File: src/rtl/uart_tx_gen.sv
// uart_tx_gen: UART transmitter with a small TX FIFO, configurable framing and
// per-sixteenth-slot glitch injection for exercising receivers.
//
// Ports
//   clk            system clock, everything on the rising edge
//   rstn           synchronous active-low reset
//   tx_en          allows a new frame to start
//   baud_rate      clocks per bit: [15:4] clocks per sixteenth slot, [3:0] extra clocks after slot 15
//   data_len       data bits per frame (clamped to 5..9)
//   parity_en      parity bit present
//   parity_type    0 even, 1 odd
//   stop_len       00:1, 01:0.5, 10:2, 11:1.5 stop bits
//   wr_vld/wr_data FIFO push request and word (LSB sent first)
//   wr_rdy         FIFO not full
//   noise_en       enables glitch injection
//   noise_mask     bit k inverts the line during sixteenth slot k
//   parity_err_inj inverts the transmitted parity bit
//   tx_dout        serial line, idle high
//   tx_busy        high whenever the FSM is not idle
//   tx_done_p      one-clock pulse on the last clock of the stop period
//   fifo_cnt       words held in the FIFO
//   tx_state       IDLE=0, START=1, DATA=2, PARITY=3, STOP=4
module uart_tx_gen #(
    parameter int DEPTH = 4
) (
    input  logic                   clk,
    input  logic                   rstn,
    input  logic                   tx_en,
    input  logic [15:0]            baud_rate,
    input  logic [3:0]             data_len,
    input  logic                   parity_en,
    input  logic                   parity_type,
    input  logic [1:0]             stop_len,
    input  logic                   wr_vld,
    input  logic [8:0]             wr_data,
    output logic                   wr_rdy,
    input  logic                   noise_en,
    input  logic [15:0]            noise_mask,
    input  logic                   parity_err_inj,
    output logic                   tx_dout,
    output logic                   tx_busy,
    output logic                   tx_done_p,
    output logic [$clog2(DEPTH):0] fifo_cnt,
    output logic [2:0]             tx_state
);

    localparam int AW = $clog2(DEPTH);
    localparam int CW = AW + 1;
    localparam logic [CW-1:0] FULL_C = CW'(DEPTH);

    typedef enum logic [2:0] {
        ST_IDLE   = 3'd0,
        ST_START  = 3'd1,
        ST_DATA   = 3'd2,
        ST_PARITY = 3'd3,
        ST_STOP   = 3'd4
    } state_t;

    // XOR of the low len bits of d
    function automatic logic data_parity(input logic [8:0] d, input logic [3:0] len);
        logic p;
        p = 1'b0;
        for (int i = 0; i < 9; i++) begin
            if (i < int'(len)) begin
                p = p ^ d[i];
            end else begin
                p = p;
            end
        end
        return p;
    endfunction

    state_t         state_r, state_nxt_s;
    logic [8:0]     mem_r [DEPTH];
    logic [AW-1:0]  wr_ptr_r, rd_ptr_r;
    logic [CW-1:0]  cnt_r, cnt_nxt_s;
    logic           wr_rdy_r;
    logic [8:0]     data_r, data_nxt_s;
    logic           par_en_r, par_en_nxt_s;
    logic           par_bit_r, par_bit_nxt_s;
    logic [3:0]     len_r, len_nxt_s;
    logic [3:0]     bit_idx_r, bit_idx_nxt_s;
    logic [11:0]    slot_len_r, slot_len_nxt_s;
    logic [3:0]     frac_r, frac_nxt_s;
    logic [3:0]     slot_r, slot_nxt_s;
    logic [11:0]    sub_r, sub_nxt_s;
    logic           in_frac_r, in_frac_nxt_s;
    logic [16:0]    stop_tot_r, stop_tot_nxt_s;
    logic [16:0]    stop_cnt_r, stop_cnt_nxt_s;
    logic           noise_en_r, noise_en_nxt_s;
    logic [15:0]    mask_r, mask_nxt_s;
    logic           tx_dout_r, tx_busy_r, tx_done_r;

    logic [15:0]    baud_c_s;
    logic [3:0]     len_c_s;
    logic [16:0]    stop_tot_c_s;
    logic           push_s, load_s, start_ok_s, bit_end_s;
    logic           line_bit_s, noisy_s, dout_nxt_s, busy_nxt_s, done_nxt_s;

    // Clamp the live configuration inputs into the values a new frame latches
    always_comb begin
        if (baud_rate < 16'd16) begin
            baud_c_s = 16'd16;
        end else begin
            baud_c_s = baud_rate;
        end
        if (data_len < 4'd5) begin
            len_c_s = 4'd5;
        end else if (data_len > 4'd9) begin
            len_c_s = 4'd9;
        end else begin
            len_c_s = data_len;
        end
        case (stop_len)
            2'b00:   stop_tot_c_s = {1'b0, baud_c_s};
            2'b01:   stop_tot_c_s = {2'b00, baud_c_s[15:1]};
            2'b10:   stop_tot_c_s = {baud_c_s, 1'b0};
            2'b11:   stop_tot_c_s = {1'b0, baud_c_s} + {2'b00, baud_c_s[15:1]};
            default: stop_tot_c_s = {1'b0, baud_c_s};
        endcase
    end

    // Frame FSM, bit timing and next values of the registered outputs
    always_comb begin
        state_nxt_s    = state_r;
        data_nxt_s     = data_r;
        par_en_nxt_s   = par_en_r;
        par_bit_nxt_s  = par_bit_r;
        len_nxt_s      = len_r;
        bit_idx_nxt_s  = bit_idx_r;
        slot_len_nxt_s = slot_len_r;
        frac_nxt_s     = frac_r;
        slot_nxt_s     = slot_r;
        sub_nxt_s      = sub_r;
        in_frac_nxt_s  = in_frac_r;
        stop_tot_nxt_s = stop_tot_r;
        stop_cnt_nxt_s = stop_cnt_r;
        noise_en_nxt_s = noise_en_r;
        mask_nxt_s     = mask_r;
        load_s         = 1'b0;
        start_ok_s     = tx_en && (cnt_r != {CW{1'b0}});
        push_s         = wr_vld && wr_rdy_r;

        // A bit ends after slot 15, or after the extra clocks when there are any
        if (in_frac_r) begin
            bit_end_s = (sub_r == ({8'd0, frac_r} - 12'd1));
        end else begin
            bit_end_s = (slot_r == 4'd15) && (sub_r == slot_len_r - 12'd1) && (frac_r == 4'd0);
        end

        case (state_r)
            ST_IDLE: begin
                if (start_ok_s) begin
                    load_s = 1'b1;
                end else begin
                    state_nxt_s = ST_IDLE;
                end
            end
            ST_START, ST_DATA, ST_PARITY: begin
                if (bit_end_s) begin
                    slot_nxt_s    = 4'd0;
                    sub_nxt_s     = 12'd0;
                    in_frac_nxt_s = 1'b0;
                    case (state_r)
                        ST_START: begin
                            state_nxt_s   = ST_DATA;
                            bit_idx_nxt_s = 4'd0;
                        end
                        ST_DATA: begin
                            data_nxt_s    = {1'b0, data_r[8:1]};
                            bit_idx_nxt_s = bit_idx_r + 4'd1;
                            if (bit_idx_r == len_r - 4'd1) begin
                                if (par_en_r) begin
                                    state_nxt_s = ST_PARITY;
                                end else begin
                                    state_nxt_s    = ST_STOP;
                                    stop_cnt_nxt_s = 17'd0;
                                end
                            end else begin
                                state_nxt_s = ST_DATA;
                            end
                        end
                        default: begin
                            state_nxt_s    = ST_STOP;
                            stop_cnt_nxt_s = 17'd0;
                        end
                    endcase
                end else if (in_frac_r) begin
                    sub_nxt_s = sub_r + 12'd1;
                end else if (sub_r == slot_len_r - 12'd1) begin
                    sub_nxt_s = 12'd0;
                    if (slot_r == 4'd15) begin
                        in_frac_nxt_s = 1'b1;
                    end else begin
                        slot_nxt_s = slot_r + 4'd1;
                    end
                end else begin
                    sub_nxt_s = sub_r + 12'd1;
                end
            end
            ST_STOP: begin
                if (stop_cnt_r == stop_tot_r - 17'd1) begin
                    if (start_ok_s) begin
                        load_s = 1'b1;
                    end else begin
                        state_nxt_s = ST_IDLE;
                    end
                end else begin
                    stop_cnt_nxt_s = stop_cnt_r + 17'd1;
                end
            end
            default: state_nxt_s = ST_IDLE;
        endcase

        // Frame start: pop the head and freeze the whole configuration
        if (load_s) begin
            state_nxt_s    = ST_START;
            data_nxt_s     = mem_r[rd_ptr_r];
            par_en_nxt_s   = parity_en;
            par_bit_nxt_s  = data_parity(mem_r[rd_ptr_r], len_c_s) ^ parity_type ^ parity_err_inj;
            len_nxt_s      = len_c_s;
            bit_idx_nxt_s  = 4'd0;
            slot_len_nxt_s = baud_c_s[15:4];
            frac_nxt_s     = baud_c_s[3:0];
            slot_nxt_s     = 4'd0;
            sub_nxt_s      = 12'd0;
            in_frac_nxt_s  = 1'b0;
            stop_tot_nxt_s = stop_tot_c_s;
            stop_cnt_nxt_s = 17'd0;
            noise_en_nxt_s = noise_en;
            mask_nxt_s     = noise_mask;
        end else begin
            state_nxt_s = state_nxt_s;
        end

        case ({push_s, load_s})
            2'b10:   cnt_nxt_s = cnt_r + {{(CW-1){1'b0}}, 1'b1};
            2'b01:   cnt_nxt_s = cnt_r - {{(CW-1){1'b0}}, 1'b1};
            default: cnt_nxt_s = cnt_r;
        endcase

        case (state_nxt_s)
            ST_START:  line_bit_s = 1'b0;
            ST_DATA:   line_bit_s = data_nxt_s[0];
            ST_PARITY: line_bit_s = par_bit_nxt_s;
            default:   line_bit_s = 1'b1;
        endcase
        // The extra clocks keep slot 15, including its glitch
        noisy_s = noise_en_nxt_s && mask_nxt_s[slot_nxt_s] &&
                  ((state_nxt_s == ST_START) || (state_nxt_s == ST_DATA) || (state_nxt_s == ST_PARITY));
        dout_nxt_s = line_bit_s ^ noisy_s;
        busy_nxt_s = (state_nxt_s != ST_IDLE);
        done_nxt_s = (state_nxt_s == ST_STOP) && (stop_cnt_nxt_s == stop_tot_nxt_s - 17'd1);
    end

    // FIFO storage; contents are don't-care until written
    always_ff @(posedge clk) begin
        if (push_s) begin
            mem_r[wr_ptr_r] <= wr_data;
        end
    end

    // State, counters, latched frame configuration and registered outputs
    always_ff @(posedge clk) begin
        if (!rstn) begin
            state_r    <= ST_IDLE;
            wr_ptr_r   <= {AW{1'b0}};
            rd_ptr_r   <= {AW{1'b0}};
            cnt_r      <= {CW{1'b0}};
            wr_rdy_r   <= 1'b1;
            data_r     <= 9'd0;
            par_en_r   <= 1'b0;
            par_bit_r  <= 1'b0;
            len_r      <= 4'd0;
            bit_idx_r  <= 4'd0;
            slot_len_r <= 12'd0;
            frac_r     <= 4'd0;
            slot_r     <= 4'd0;
            sub_r      <= 12'd0;
            in_frac_r  <= 1'b0;
            stop_tot_r <= 17'd0;
            stop_cnt_r <= 17'd0;
            noise_en_r <= 1'b0;
            mask_r     <= 16'd0;
            tx_dout_r  <= 1'b1;
            tx_busy_r  <= 1'b0;
            tx_done_r  <= 1'b0;
        end else begin
            state_r    <= state_nxt_s;
            if (push_s) begin
                wr_ptr_r <= wr_ptr_r + {{(AW-1){1'b0}}, 1'b1};
            end
            if (load_s) begin
                rd_ptr_r <= rd_ptr_r + {{(AW-1){1'b0}}, 1'b1};
            end
            cnt_r      <= cnt_nxt_s;
            wr_rdy_r   <= (cnt_nxt_s != FULL_C);
            data_r     <= data_nxt_s;
            par_en_r   <= par_en_nxt_s;
            par_bit_r  <= par_bit_nxt_s;
            len_r      <= len_nxt_s;
            bit_idx_r  <= bit_idx_nxt_s;
            slot_len_r <= slot_len_nxt_s;
            frac_r     <= frac_nxt_s;
            slot_r     <= slot_nxt_s;
            sub_r      <= sub_nxt_s;
            in_frac_r  <= in_frac_nxt_s;
            stop_tot_r <= stop_tot_nxt_s;
            stop_cnt_r <= stop_cnt_nxt_s;
            noise_en_r <= noise_en_nxt_s;
            mask_r     <= mask_nxt_s;
            tx_dout_r  <= dout_nxt_s;
            tx_busy_r  <= busy_nxt_s;
            tx_done_r  <= done_nxt_s;
        end
    end

    assign wr_rdy    = wr_rdy_r;
    assign tx_dout   = tx_dout_r;
    assign tx_busy   = tx_busy_r;
    assign tx_done_p = tx_done_r;
    assign fifo_cnt  = cnt_r;
    assign tx_state  = state_r;

endmodule

File: config.mk
export PLATFORM = asap7
export DESIGN_NAME = uart_tx_gen
export DESIGN_NICKNAME = d
export VERILOG_FILES = /design/src/rtl/uart_tx_gen.sv
export SDC_FILE = /design/constraint.sdc
export NUM_CORES = 1
export LEC_CHECK = 0
export BUFFER_PORTS_ARGS = -buffer_cell BUFx2_ASAP7_75t_R
export CORE_MARGIN = 1.2
export CORE_UTILIZATION = 45
export CORNER = TC
export DETAILED_ROUTE_END_ITERATION = 8
export PLACE_DENSITY = 0.68
export SYNTH_ARGS = -nofsm -noshare
export SYNTH_HDL_FRONTEND = slang
export SYNTH_SLANG_ARGS = --single-unit
File: constraint.sdc
# times in ps, capacitances in fF
create_clock -name clk -period 1251 [get_ports clk]
set_clock_uncertainty 5 [all_clocks]
set_input_delay 250.2 -clock clk [delete_from_list [all_inputs] [get_ports clk]]
set_output_delay 250.2 -clock clk [all_outputs]
set_load 0.5 [all_outputs]
## Word-level counts from Yosys, hierarchy flattened

Memories as Yosys holds them, arrays and structs flattened. A register that Yosys moved wholly into a read port is not among the register bits.
Cells that the tools add are included.

- Register bits: 117
- Memory bits (writable): 36
- Input bits: 55
- Word-level logic and storage cells: 176
- Memories kept: 1

Memories:

| memory | depth | bits a word | rd ports | clocked after Yosys merged registers in | write ports | line | RTL |
|---|---|---|---|---|---|---|---|
| mem_r | 4 | 9 | 1 | 1 | 1 | 74 | `logic [8:0] mem_r [DEPTH];` |

- $add $sub $neg: 14
- Order comparisons: 13
- Equality and inequality tests: 20
- Muxes and demuxes: 71
- Bitwise operators: 12
- Reductions and logical operators: 22

Operator list:

| operator | number |
|---|---|
| 17-bit two-way mux | 6 |
| 17-bit one-hot mux with 2 select lines | 2 |
| 17-bit one-hot mux with 4 select lines | 1 |
| 12-bit two-way mux | 3 |
| 9-bit two-way mux | 4 |
| 17-bit == test | 2 |
| 17-bit by 1-bit subtractor with 17-bit output, second input constant | 2 |
| 16-bit two-way mux | 2 |
| 4-bit two-way mux | 8 |
| 1-bit two-way mux | 30 |
| 12-bit == test | 2 |
| 3-bit two-way mux | 6 |
| 16-bit by 15-bit adder with 17-bit output | 1 |
| 17-bit by 1-bit adder with 17-bit output, second input constant | 1 |
| 16-bit by 5-bit less-than comparator with 1-bit output, second input constant | 1 |
| 3-bit by 4-bit less-than comparator with 1-bit output, first input constant | 4 |
| 12-bit by 1-bit adder with 12-bit output, second input constant | 1 |
| 3-bit by 2-bit == test with 1-bit output, second input constant | 4 |
| 3-bit one-hot mux with 2 select lines | 2 |
| 12-bit by 1-bit subtractor with 12-bit output, second input constant | 1 |
| 1-bit bitwise XOR | 11 |
| 3-bit one-hot mux with 3 select lines | 1 |
| 4-bit by 1-bit adder with 4-bit output, second input constant | 2 |
| 1-bit by 4-bit less-than comparator with 1-bit output, first input constant | 2 |
| 33 further kinds | 53 |

## Logic depth before layout (Yosys ltp)

Gate-level depths: netlist (run 1).

- Word-level depth: 35
- Mapped depth: 18
- Depth with buffers taken out: 14

## Worst setup path before layout (run 1)

No wires, ideal clock.

- Path type: input port to flip-flop
- Start point: input baud_rate[4]
- End point: register tx_done_r (netlist: tx_done_p)
- Library setup time: 21.4 ps
- Data arrival time: 749.3 ps
- Required time: 1224.6 ps
- Path slack: 475.2 ps
- Stages on the path: 16
- Cells stage by stage: BUFx2 OR4x1 OR3x1 BUFx2 OA211x2 AOI21x1 NOR3x1 OA33x2 OR3x1 AO221x1 OR5x1 OR3x1 OR3x1 AND3x1 OR3x1 AOI221x1

- Word-level cells in the longest chain between the ends: 8

Ends and longest elaborated chain:

| item | line | RTL |
|---|---|---|
| start: declaration | 29 | `input logic [15:0] baud_rate,` |
| 16-bit by 5-bit less-than comparator with 1-bit output | 102 | `if (baud_rate < 16'd16) begin` |
| 16-bit two-way mux (*) | 102 |  |
| 16-bit by 15-bit adder with 17-bit output | 118 | `2'b11: stop_tot_c_s = {1'b0, baud_c_s} + {2'b00, baud_c_s[15:1]};` |
| 17-bit one-hot mux with 4 select lines (*) | 114 | `case (stop_len)` |
| 17-bit two-way mux (*) | 216 | `if (load_s) begin` |
| 17-bit by 1-bit subtractor with 17-bit output (*) | 253 | `done_nxt_s = (state_nxt_s == ST_STOP) && (stop_cnt_nxt_s == stop_tot_nxt_s - 17'd1);` |
| 17-bit == test (*) | 253 |  |
| 1-bit logical AND (*) | 253 |  |
| end signal: assignment | 314 | `tx_done_r <= done_nxt_s;` |
| end: declaration | 92 | `logic tx_dout_r, tx_busy_r, tx_done_r;` |

Mark *: on every way between the ends. The rest lies on a longest branch, timed or not.
A chain may end at the register's enable or synchronous reset.

## Final worst setup path (run 1)

- Start point: register stop_tot_r[1]
- End point: register tx_done_r (netlist: tx_done_p)

- Word-level cells in the longest chain between the ends: 8

Ends and longest elaborated chain:

| item | line | RTL |
|---|---|---|
| start: declaration | 88 | `logic [16:0] stop_tot_r, stop_tot_nxt_s;` |
| start signal: assignment | 308 | `stop_tot_r <= stop_tot_nxt_s;` |
| 17-bit by 1-bit subtractor with 17-bit output | 202 | `if (stop_cnt_r == stop_tot_r - 17'd1) begin` |
| 17-bit == test | 202 |  |
| 1-bit two-way mux | 202 |  |
| 1-bit one-hot mux with 2 select lines | 151 | `case (state_r)` |
| 17-bit two-way mux | 216 |  |
| 17-bit by 1-bit subtractor with 17-bit output | 253 |  |
| 17-bit == test | 253 |  |
| 1-bit logical AND (*) | 253 |  |

Marks and branches as above.

==> reports/results.tsv, run 1 <==
metric	value	unit
worst_slack	418.0	ps
cts_hold_buf	0	
netlist_area	168.9	um2
drtIter0Drc	312	
routed_wl	3673	um
clkPwrFrac	0.168	
seq_area_frac_synth	0.2677	
synth.top_cells.by_count	155 x DFFHQNx1, 125 x NAND2x1, 124 x INVx1	
cp.required	1317	ps
coreArea	369.6	um2
ys_ff_latch	155	
cts_made_buffers	17	
switchingPower	0.0003473	W
syn_inst	1408	
p_total	0.0009114	W
yosys_warnings	1	
die-area	473.9	um2
port-buffer-count	64	
drv_cap	0	
setup_violations	0	
drc	0	
outcome	complete, no violations	
viasPerCell	8.076	
detail_route.wl_per_cell	2.353	um
cts_resized	0	
num-nets-final	1462	
arrival	899	ps
peakVddDrop	0.001513	V
hp-class	flip-flop to flip-flop	
cp_top_family	simple AND/OR/NAND/NOR gates	
gp_congestion	0.5834	
grt_overflow	0	
place_ws	386.4	ps
whs	52.96	ps
synthDistinctLibCells	44	
p_seq_frac	0.292	
dieHeight	21.77	um
clk_root_buffer_cell	BUFx4	
whs_path_depth	1	
grt_pass1_wl	5697	um
initial_core_util	0.4569	
num_io_pins	65	
grt_max_degree	82	
r2r_cells	15	
syn_nets	1464	
endpoint_kind	flip-flop	
worst_pin_slew	213.6	ps
path_max_fanout	78	
leakage	155.2	nW
synth_ff_type	DFFHQNx1	
fmax	1.201	GHz
synth_top_area_frac	0.2677	
fin_crit_sh	0.6658	
slew_viol_final	0	
h-tree-depth	4	
clock_latency	90	ps
clkTransAtPathRegs	19	ps
synth.area.top_cells	DFFHQNx1 27%, NAND2x1 6.5%, XNOR2x2 5.4%	
place_area	171.4	um2
start_kind	flip-flop	
hpwl	2691	um
postCtsSetupBuffers	0	
path_buf_inv	1	
power_density	5100	mW/mm2
hold_viol	0	
fp-row-count	71	
async_flop_share	0	
synth_top_cell_by_area	DFFHQNx1	
cts.sink_count	155	
vias	12610	
cts_tree	built	
die_w	21.77	um
ant_nets	0	
final_layout_size_suffix_gt1_frac	0.3277	
combPwrFrac	0.539	
fillers	1903	
finalSetupTns	0	ps
design_area	178.7	um2
p_int	0.0005640	W
syn_to_final_growth	5.837	%
path_cells	AND4x2 -> XNOR2x2 -> OA211x2 -> OR5x1 -> OR5x1 -> OAI21x1 -> NAND2x1 -> BUFx10 -> AO221x1 -> OR5x1 -> OR3x1 -> OR3x1 -> AND3x1 -> OR3x1 -> AOI221x1	
crit_cells	15	
period_needed	833.0	ps
yosysMostFrequentCell	DFFHQNx1	
relSlewSlack	0.3324	
grt_pass1_vias	10850	
critPathMaxStageDelay	99	ps
worstSetupPathType	flip-flop to flip-flop	
n_antenna_cell	0	
dr.pass1.iters	4	
rsz0062_at_grt	no	
cp_slowest_cell	NAND2x1	
grtUsageTotal	0.09182	
clockBufferDepth	2	
avgSynthCellArea	0.1199	um2
switching_share	0.3810	
==> placed cells by master, fill, tap and decap left out, types with 39 or more instances in the layout <==
cell	synthesis	layout
OAI21x1	39	39
OR3x1	81	81
OA21x2	72	72
DFFHQNx1	155	155
OA211x2	69	69
XNOR2x2	57	57
AND2x2	81	81
INVx1	124	124
NOR2x1	67	67
XOR2x2	39	39
NAND2x1	125	125
AND3x1	84	84
BUFx2	85	64
AO21x1	104	104
==> registers in the layout (all words and copies together), names as in the netlist, 9 cells and up, named ones only <==
register	cells
data_r	9
mask_r	16
mem_r	36
slot_len_r	12
stop_cnt_r	17
stop_tot_r	17
sub_r	12
==> final timing paths <==
| path | from | to | slack [ps] |
|---|---|---|---|
| worst max-delay path | stop_tot_r[1] | tx_done_p | 418 |
| worst min-delay path | in_frac_r | in_frac_r | 53 |
| worst max register to register | stop_tot_r[1] | tx_done_p | 418 |
| worst min register to register | in_frac_r | in_frac_r | 53 |
==> per-layer routing <==
layer	wire, um	global-route usage	share of wire	vias up
M1	-	-	-	4922
M2	1609	0.2399	0.44	6967
M3	1680	0.1679	0.46	654
M4	323	0.02190	0.088	63
M5	60	0.01836	0.016	0
M6	0	0	0	0
M7	0	0	0	-
==> through the flow <==
stage / utilization / std cells
after floorplan: - / 1408
after global placement: 0.4637 / 1529
after detailed placement: 0.4637 / 1529
after CTS: 0.4836 / 1561
after global routing: 0.4836 / 1561
final: 0.4836 / 1561
==> cell families after synthesis <==
kind of cell | after synthesis | synth area share
flip-flops | 155 | 0.2677
adder cells (fa/ha/maj) | 1 | 0.001209
buffers and inverters | 213 | 0.07210
XOR/XNOR | 100 | 0.09533
AND/OR/NAND/NOR | 562 | 0.3091
AO/OA/AOI/OAI | 377 | 0.2546
==> area by class of cell <==
class                           instances  area [um2]  area share
Tap cell                              142       4.141     0.02317
Sequential cell                       155       45.20      0.2529
Inverter                              124       5.424     0.03035
Clock buffer                           20       4.447     0.02488
Timing Repair Buffer                   68       5.132     0.02872
Clock inverter                         12       2.887     0.01615
Multi-Input combinational cell       1040       111.5      0.6238
==> power by group through the flow <==
stage | Sequential (W) | Combinational (W) | Clock [W]
floorplan | 0.000260 | 0.000454 | 0
global placement | 0.000272 | 0.000486 | 0
detailed placement | 0.000272 | 0.000489 | 0
CTS | 0.000267 | 0.000490 | 0.000155
global route | 0.000269 | 0.000514 | 0.000160
finish | 0.000266 | 0.000492 | 0.000154
Note: power is estimated with default switching activity, not from simulation.
==> run 2, diff against run 1 <==
--- a/config.mk
+++ b/config.mk
@@ -5,6 +5,7 @@
 export SDC_FILE = /design/constraint.sdc
 export NUM_CORES = 1
 export LEC_CHECK = 0
+export ABC_AREA = 1
 export BUFFER_PORTS_ARGS = -buffer_cell BUFx2_ASAP7_75t_R
 export CORE_MARGIN = 1.2
 export CORE_UTILIZATION = 45
==> constraint.sdc (replaced) <==
# times in ps, capacitances in fF
create_clock -name clk -period 800 [get_ports clk]
set_clock_uncertainty 5 [all_clocks]
set_input_delay 160 -clock clk [delete_from_list [all_inputs] [get_ports clk]]
set_output_delay 160 -clock clk [all_outputs]
set_load 0.5 [all_outputs]
==> run 2 against run 1 <==
  * Via count shrank 3.0%
  * Synthesized area increased by 6.1%
  * Highest routed layer unchanged
  * Critical endpoint unchanged
  * Design area is 6.6% higher
  * Largest cell class unchanged
==> reports/results.tsv, run 2 <==
metric	value	unit
ys_ff_latch	155	
start_kind	flip-flop	
syn_to_final_growth	6.359	%
synth_top_area_frac	0.2524	
synth.area.top_cells	DFFHQNx1 25%, NOR2x1 11%, AO21x1 7.3%	
grt_pass1_wl	5623	um
synth.top_cells.by_count	235 x NOR2x1, 215 x INVx1, 155 x DFFHQNx1	
leakage	158.3	nW
clkTransAtPathRegs	19	ps
arrival	779	ps
ant_nets	0	
synth_top_cell_by_area	DFFHQNx1	
avgSynthCellArea	0.1146	um2
fp-row-count	73	
port-buffer-count	64	
dr.pass1.iters	4	
die-area	499.4	um2
layout_common_cells	235 x NOR2x1, 214 x INVx1, 155 x DFFHQNx1	
use_m4	0.01915	
power_density	8590	mW/mm2
yosys_warnings	1	
final_common_cell	NOR2x1	
dr_wl_m3	1719	um
n_antenna_cell	0	
rsz0062_at_grt	no	
place_ws	61.43	ps
fmax	1.420	GHz
postCtsSetupBuffers	0	
yosysMostFrequentCell	NOR2x1	
num-nets-final	1650	
grt_pass1_vias	11310	
synth_ff_type	DFFHQNx1	
syn_nets	1618	
detail_route.wl_per_cell	2.017	um
regMostFlops	mem_r	
initial_core_util	0.4572	
seq_area_frac_synth	0.2524	
grt_util_m2	0.2054	
worst_pin_slew	181.2	ps
dieHeight	22.35	um
coreArea	391.7	um2
wl_m2	1531	um
fin_crit_sh	0.8800	
worstSetupPathType	flip-flop to flip-flop	
clk_root_buffer_cell	BUFx4	
grt_overflow	0	
grt_max_degree	60	
hpwl	2812	um
final_layout_size_suffix_gt1_frac	0.2396	
worst_slack	96.00	ps
dr_wl_m4	212	um
hp-class	flip-flop to flip-flop	
slew_viol_final	0	
multi_input_comb_area	119.5	um2
routed_wl	3536	um
peakVddDrop	0.002945	V
period_needed	704.0	ps
setup_violations	0	
num_io_pins	65	
syn_inst	1562	
drc	0	
cts_resized	0	
netlist_area	179.1	um2
m3_usage	0.1726	
die_w	22.35	um
finalSetupTns	0	ps
async_flop_share	0	
cts_made_buffers	17	
drtIter0Drc	206	
clockBufferDepth	2	
cts_hold_buf	0	
viasPerCell	6.978	
path_max_fanout	16	
relSlewSlack	0.4339	
cp.required	875	ps
grt_busiest_layer	M2	
fillers	2026	
drv_cap	0	
h-tree-depth	4	
outcome	complete, no violations	
synthDistinctLibCells	42	
cts.sink_count	155	
gp_congestion	0.5819	
top_regs	mem_r (36), stop_cnt_r (17), stop_tot_r (17)	
cts_tree	built	
grtUsageTotal	0.08593	
hold_viol	0	
vias	12230	
clock_latency	90	ps
largest_reg_flops	36	
endpoint_kind	flip-flop	
layout.area.seq	45.20	um2
run 2: worst max-delay path: stages (launching register included):
cell      delay, ps
DFFHQNx1         82
NAND2x2          39
NOR2x2           33
NAND2x2          31
NOR2x2           21
NAND2x1          20
XNOR2x2          43
INVx2             9
NAND2x1          10
NOR2x1           20
AOI21x1          35
NOR2x2           32
BUFx3            48
OA21x2           32
AOI21x1          27
NAND2x1          37
NOR2x2           23
NAND3x2          26
NOR2x1           16
AOI21x1          20
INVx1            14
AOI21x1          14
NOR2x1           18
NAND2x2          17
NOR2x2           11
run 2: area by class of cell:
class / count / area share
sequential: 155 / 0.2373
inverter: 221 / 0.05167
tap: 146 / 0.02235
clock inverter: 12 / 0.01072
timing repair buffer: 72 / 0.02848
multi-input combinational: 1127 / 0.6273
clock buffer: 20 / 0.02212
run 2: metrics by stage:
step	hold WS, ps	area [um2]	std cells	total power [W]	utilization
6_report	50.98	190.5	1753	0.001636	0.4863
3_5_place_dp	51.91	184.2	1721	0.001420	0.4703
5_1_grt	52.59	190.5	1753	0.001705	0.4863
3_3_place_gp	50.46	184.2	1721	0.001411	0.4703
2_1_floorplan	47.99	179.1	1562	0.001334	-
4_1_cts	51.87	190.5	1753	0.001644	0.4863
run 2: worst paths after layout:
check	from	endpoint	slack [ps]	cells past startpoint
min reg2reg	len_r[3]	len_r[3]	51	1
min	len_r[3]	len_r[3]	51	1
max	stop_tot_r[1]	tx_done_p	96	24
max reg2reg	stop_tot_r[1]	tx_done_p	96	24
run 2: report_power, final:
part           switching, W  internal, W  total [W]
registers         0.0000572     0.000350   0.000408
logic              0.000577     0.000423    0.00100
clock network      0.000106     0.000121   0.000227
total              0.000741     0.000895    0.00164
run 2: cell families after synthesis:
| group | share of synthesized area |
|---|---|
| buffers and inverters | 0.08036 |
| AND/OR/NAND/NOR | 0.3379 |
| flip-flops | 0.2524 |
| AO/OA/AOI/OAI | 0.2509 |
| adder cells (fa/ha/maj) | 0.001140 |
| XOR/XNOR | 0.07727 |
run 2: per-layer routing:
layer | vias to the layer above | part of all wire
M4 | 58 | 0.060
M1 | 5104 | -
M2 | 6623 | 0.43
M3 | 447 | 0.49
M6 | 0 | 0
M5 | 0 | 0.020
M7 | - | 0
==> run 3, diff against run 2 <==
--- a/config.mk
+++ b/config.mk
@@ -12,6 +12,7 @@
 export CORNER = TC
 export DETAILED_ROUTE_END_ITERATION = 8
 export PLACE_DENSITY = 0.68
+export RECOVER_POWER = 50
 export SYNTH_ARGS = -nofsm -noshare
 export SYNTH_HDL_FRONTEND = slang
 export SYNTH_SLANG_ARGS = --single-unit
==> run 3 against run 2 <==
  * Maximum frequency shrank 3.9%
  * Sequential cell count is the same
  * Routed wire length is essentially flat
  * Worst hold slack is essentially flat
==> reports/results.tsv, run 3 (synthesis results as in run 2) <==
metric	value	unit
outcome	complete, no violations	
slew_viol_final	0	
endpoint_kind	flip-flop	
die_w	22.35	um
setup_violations	0	
h-tree-depth	4	
viasPerCell	7.003	
num-nets-final	1650	
regMostFlops	mem_r	
num_io_pins	65	
leakage	157.7	nW
switching_share	0.4519	
final_layout_size_suffix_gt1_frac	0.2352	
top_regs	mem_r (36), stop_cnt_r (17), stop_tot_r (17)	
gp_congestion	0.5819	
fillers	2029	
r2r_cells	24	
clockBufferDepth	2	
dr_wl_m4	223	um
cts_tree	built	
fmax	1.366	GHz
cp_slowest_cell	DFFHQNx1	
fin_crit_sh	0.9154	
dr_wl_m3	1719	um
drtIter0Drc	176	
fp-row-count	73	
critPathMaxStageDelay	78	ps
worstSetupPathType	flip-flop to flip-flop	
dieHeight	22.35	um
postCtsSetupBuffers	0	
final_cell_count_no_fill	1753	
clk_root_buffer_cell	BUFx4	
worst_pin_slew	180.9	ps
path_max_fanout	16	
power_density	8575	mW/mm2
grt_max_degree	60	
arrival	807	ps
combPwrFrac	0.611	
path_cells	NAND2x1 -> NOR2x2 -> NAND2x2 -> NOR2x2 -> NAND2x1 -> XNOR2x2 -> INVx2 -> NAND2x1 -> NOR2x1 -> AOI21x1 -> NOR2x1 -> BUFx3 -> OA21x2 -> AOI21x1 -> NAND2x1 -> NOR2x2 -> NAND3x2 -> NOR2x1 -> AOI21x1 -> INVx1 -> AOI21x1 -> NOR2x1 -> NAND2x2 -> NOR2x2	
cts_hold_buf	0	
p_seq_frac	0.250	
ant_nets	0	
routed_wl	3533	um
hp-class	flip-flop to flip-flop	
detail_route.wl_per_cell	2.015	um
drv_cap	0	
relSlewSlack	0.4348	
syn_to_final_growth	6.098	%
placed_cells	1721	
hold_viol	0	
dr.pass1.iters	4	
cp.required	875	ps
design_area	190.0	um2
crit_cells	24	
cts_made_buffers	17	
rsz0062_at_grt	no	
cp_top_family	simple AND/OR/NAND/NOR gates	
die-area	499.4	um2
whs_path_depth	1	
cts_resized	0	
grt_pass1_vias	11310	
grt_overflow	0	
cts.sink_count	155	
peakVddDrop	0.002918	V
port-buffer-count	64	
clkPwrFrac	0.140	
final_common_cell	NOR2x1	
coreArea	391.7	um2
layout_common_cells	236 x NOR2x1, 215 x INVx1, 155 x DFFHQNx1	
largest_reg_flops	36	
n_antenna_cell	0	
fin_util	0.4851	
vias	12280	
grtUsageTotal	0.08593	
start_kind	flip-flop	
clock_latency	90	ps
clkTransAtPathRegs	18	ps
wl_m2	1518	um
switchingPower	0.0007363	W
path_buf_inv	3	
grt_pass1_wl	5623	um
drc	0	
p_int	0.0008927	W
initial_core_util	0.4572	
place_area	184.2	um2
period_needed	732.3	ps
hpwl	2812	um
finalSetupTns	0	ps
run 3: changes by cell type in the layout (fill, tap and decap cells not counted), moves of 2 or more:
cell     delta
BUFx2       +2
NAND2x1     +4
NAND2x2     -4
BUFx3       -2
run 3: layout make-up:
type                    count  area (um2)  share of cell area
clock buffers              20       4.214             0.02218
clock inverters            12       2.041             0.01074
well taps                 146       4.257             0.02241
repair buffers             72       5.395             0.02839
inverters                 221       9.827             0.05172
flip-flops and latches    155       45.20              0.2379
multi-input cells        1127       119.1              0.6267
run 3: path summary, 6_finish.rpt:
path	startpoint	to	slack (ps)
max reg2reg	stop_tot_r[1]	tx_done_p	68
min	len_r[3]	len_r[3]	51
max	stop_tot_r[1]	tx_done_p	68
min reg2reg	len_r[3]	len_r[3]	51
run 3: metal layers:
metal	global-route usage	up-vias	share of wire
M3	0.1726	463	0.49
M5	0.01953	0	0.020
M1	-	5105	-
M7	0	-	0
M2	0.2054	6648	0.43
M6	0	0	0
M4	0.01915	60	0.063
run 3: stage by stage:
step / power (W) / worst slack [ps] / hold slack, ps
final: 0.001629 / 67.67 / 50.98
after global routing: 0.001699 / 33.97 / 52.59
after CTS: 0.001644 / 97.53 / 51.87
after detailed placement: 0.001420 / 61.43 / 51.91
after global placement: 0.001411 / 69.10 / 50.46
after floorplan: 0.001334 / 112.7 / 47.99
run 3: power by group through the flow:
stage / clock network (W) / registers, W / logic (W)
floorplan: 0 / 0.000402 / 0.000932
global route: 0.000238 / 0.000411 / 0.00105
detailed placement: 0 / 0.000417 / 0.00100
CTS: 0.000230 / 0.000408 / 0.00101
finish: 0.000227 / 0.000407 / 0.000995
global placement: 0 / 0.000416 / 0.000994
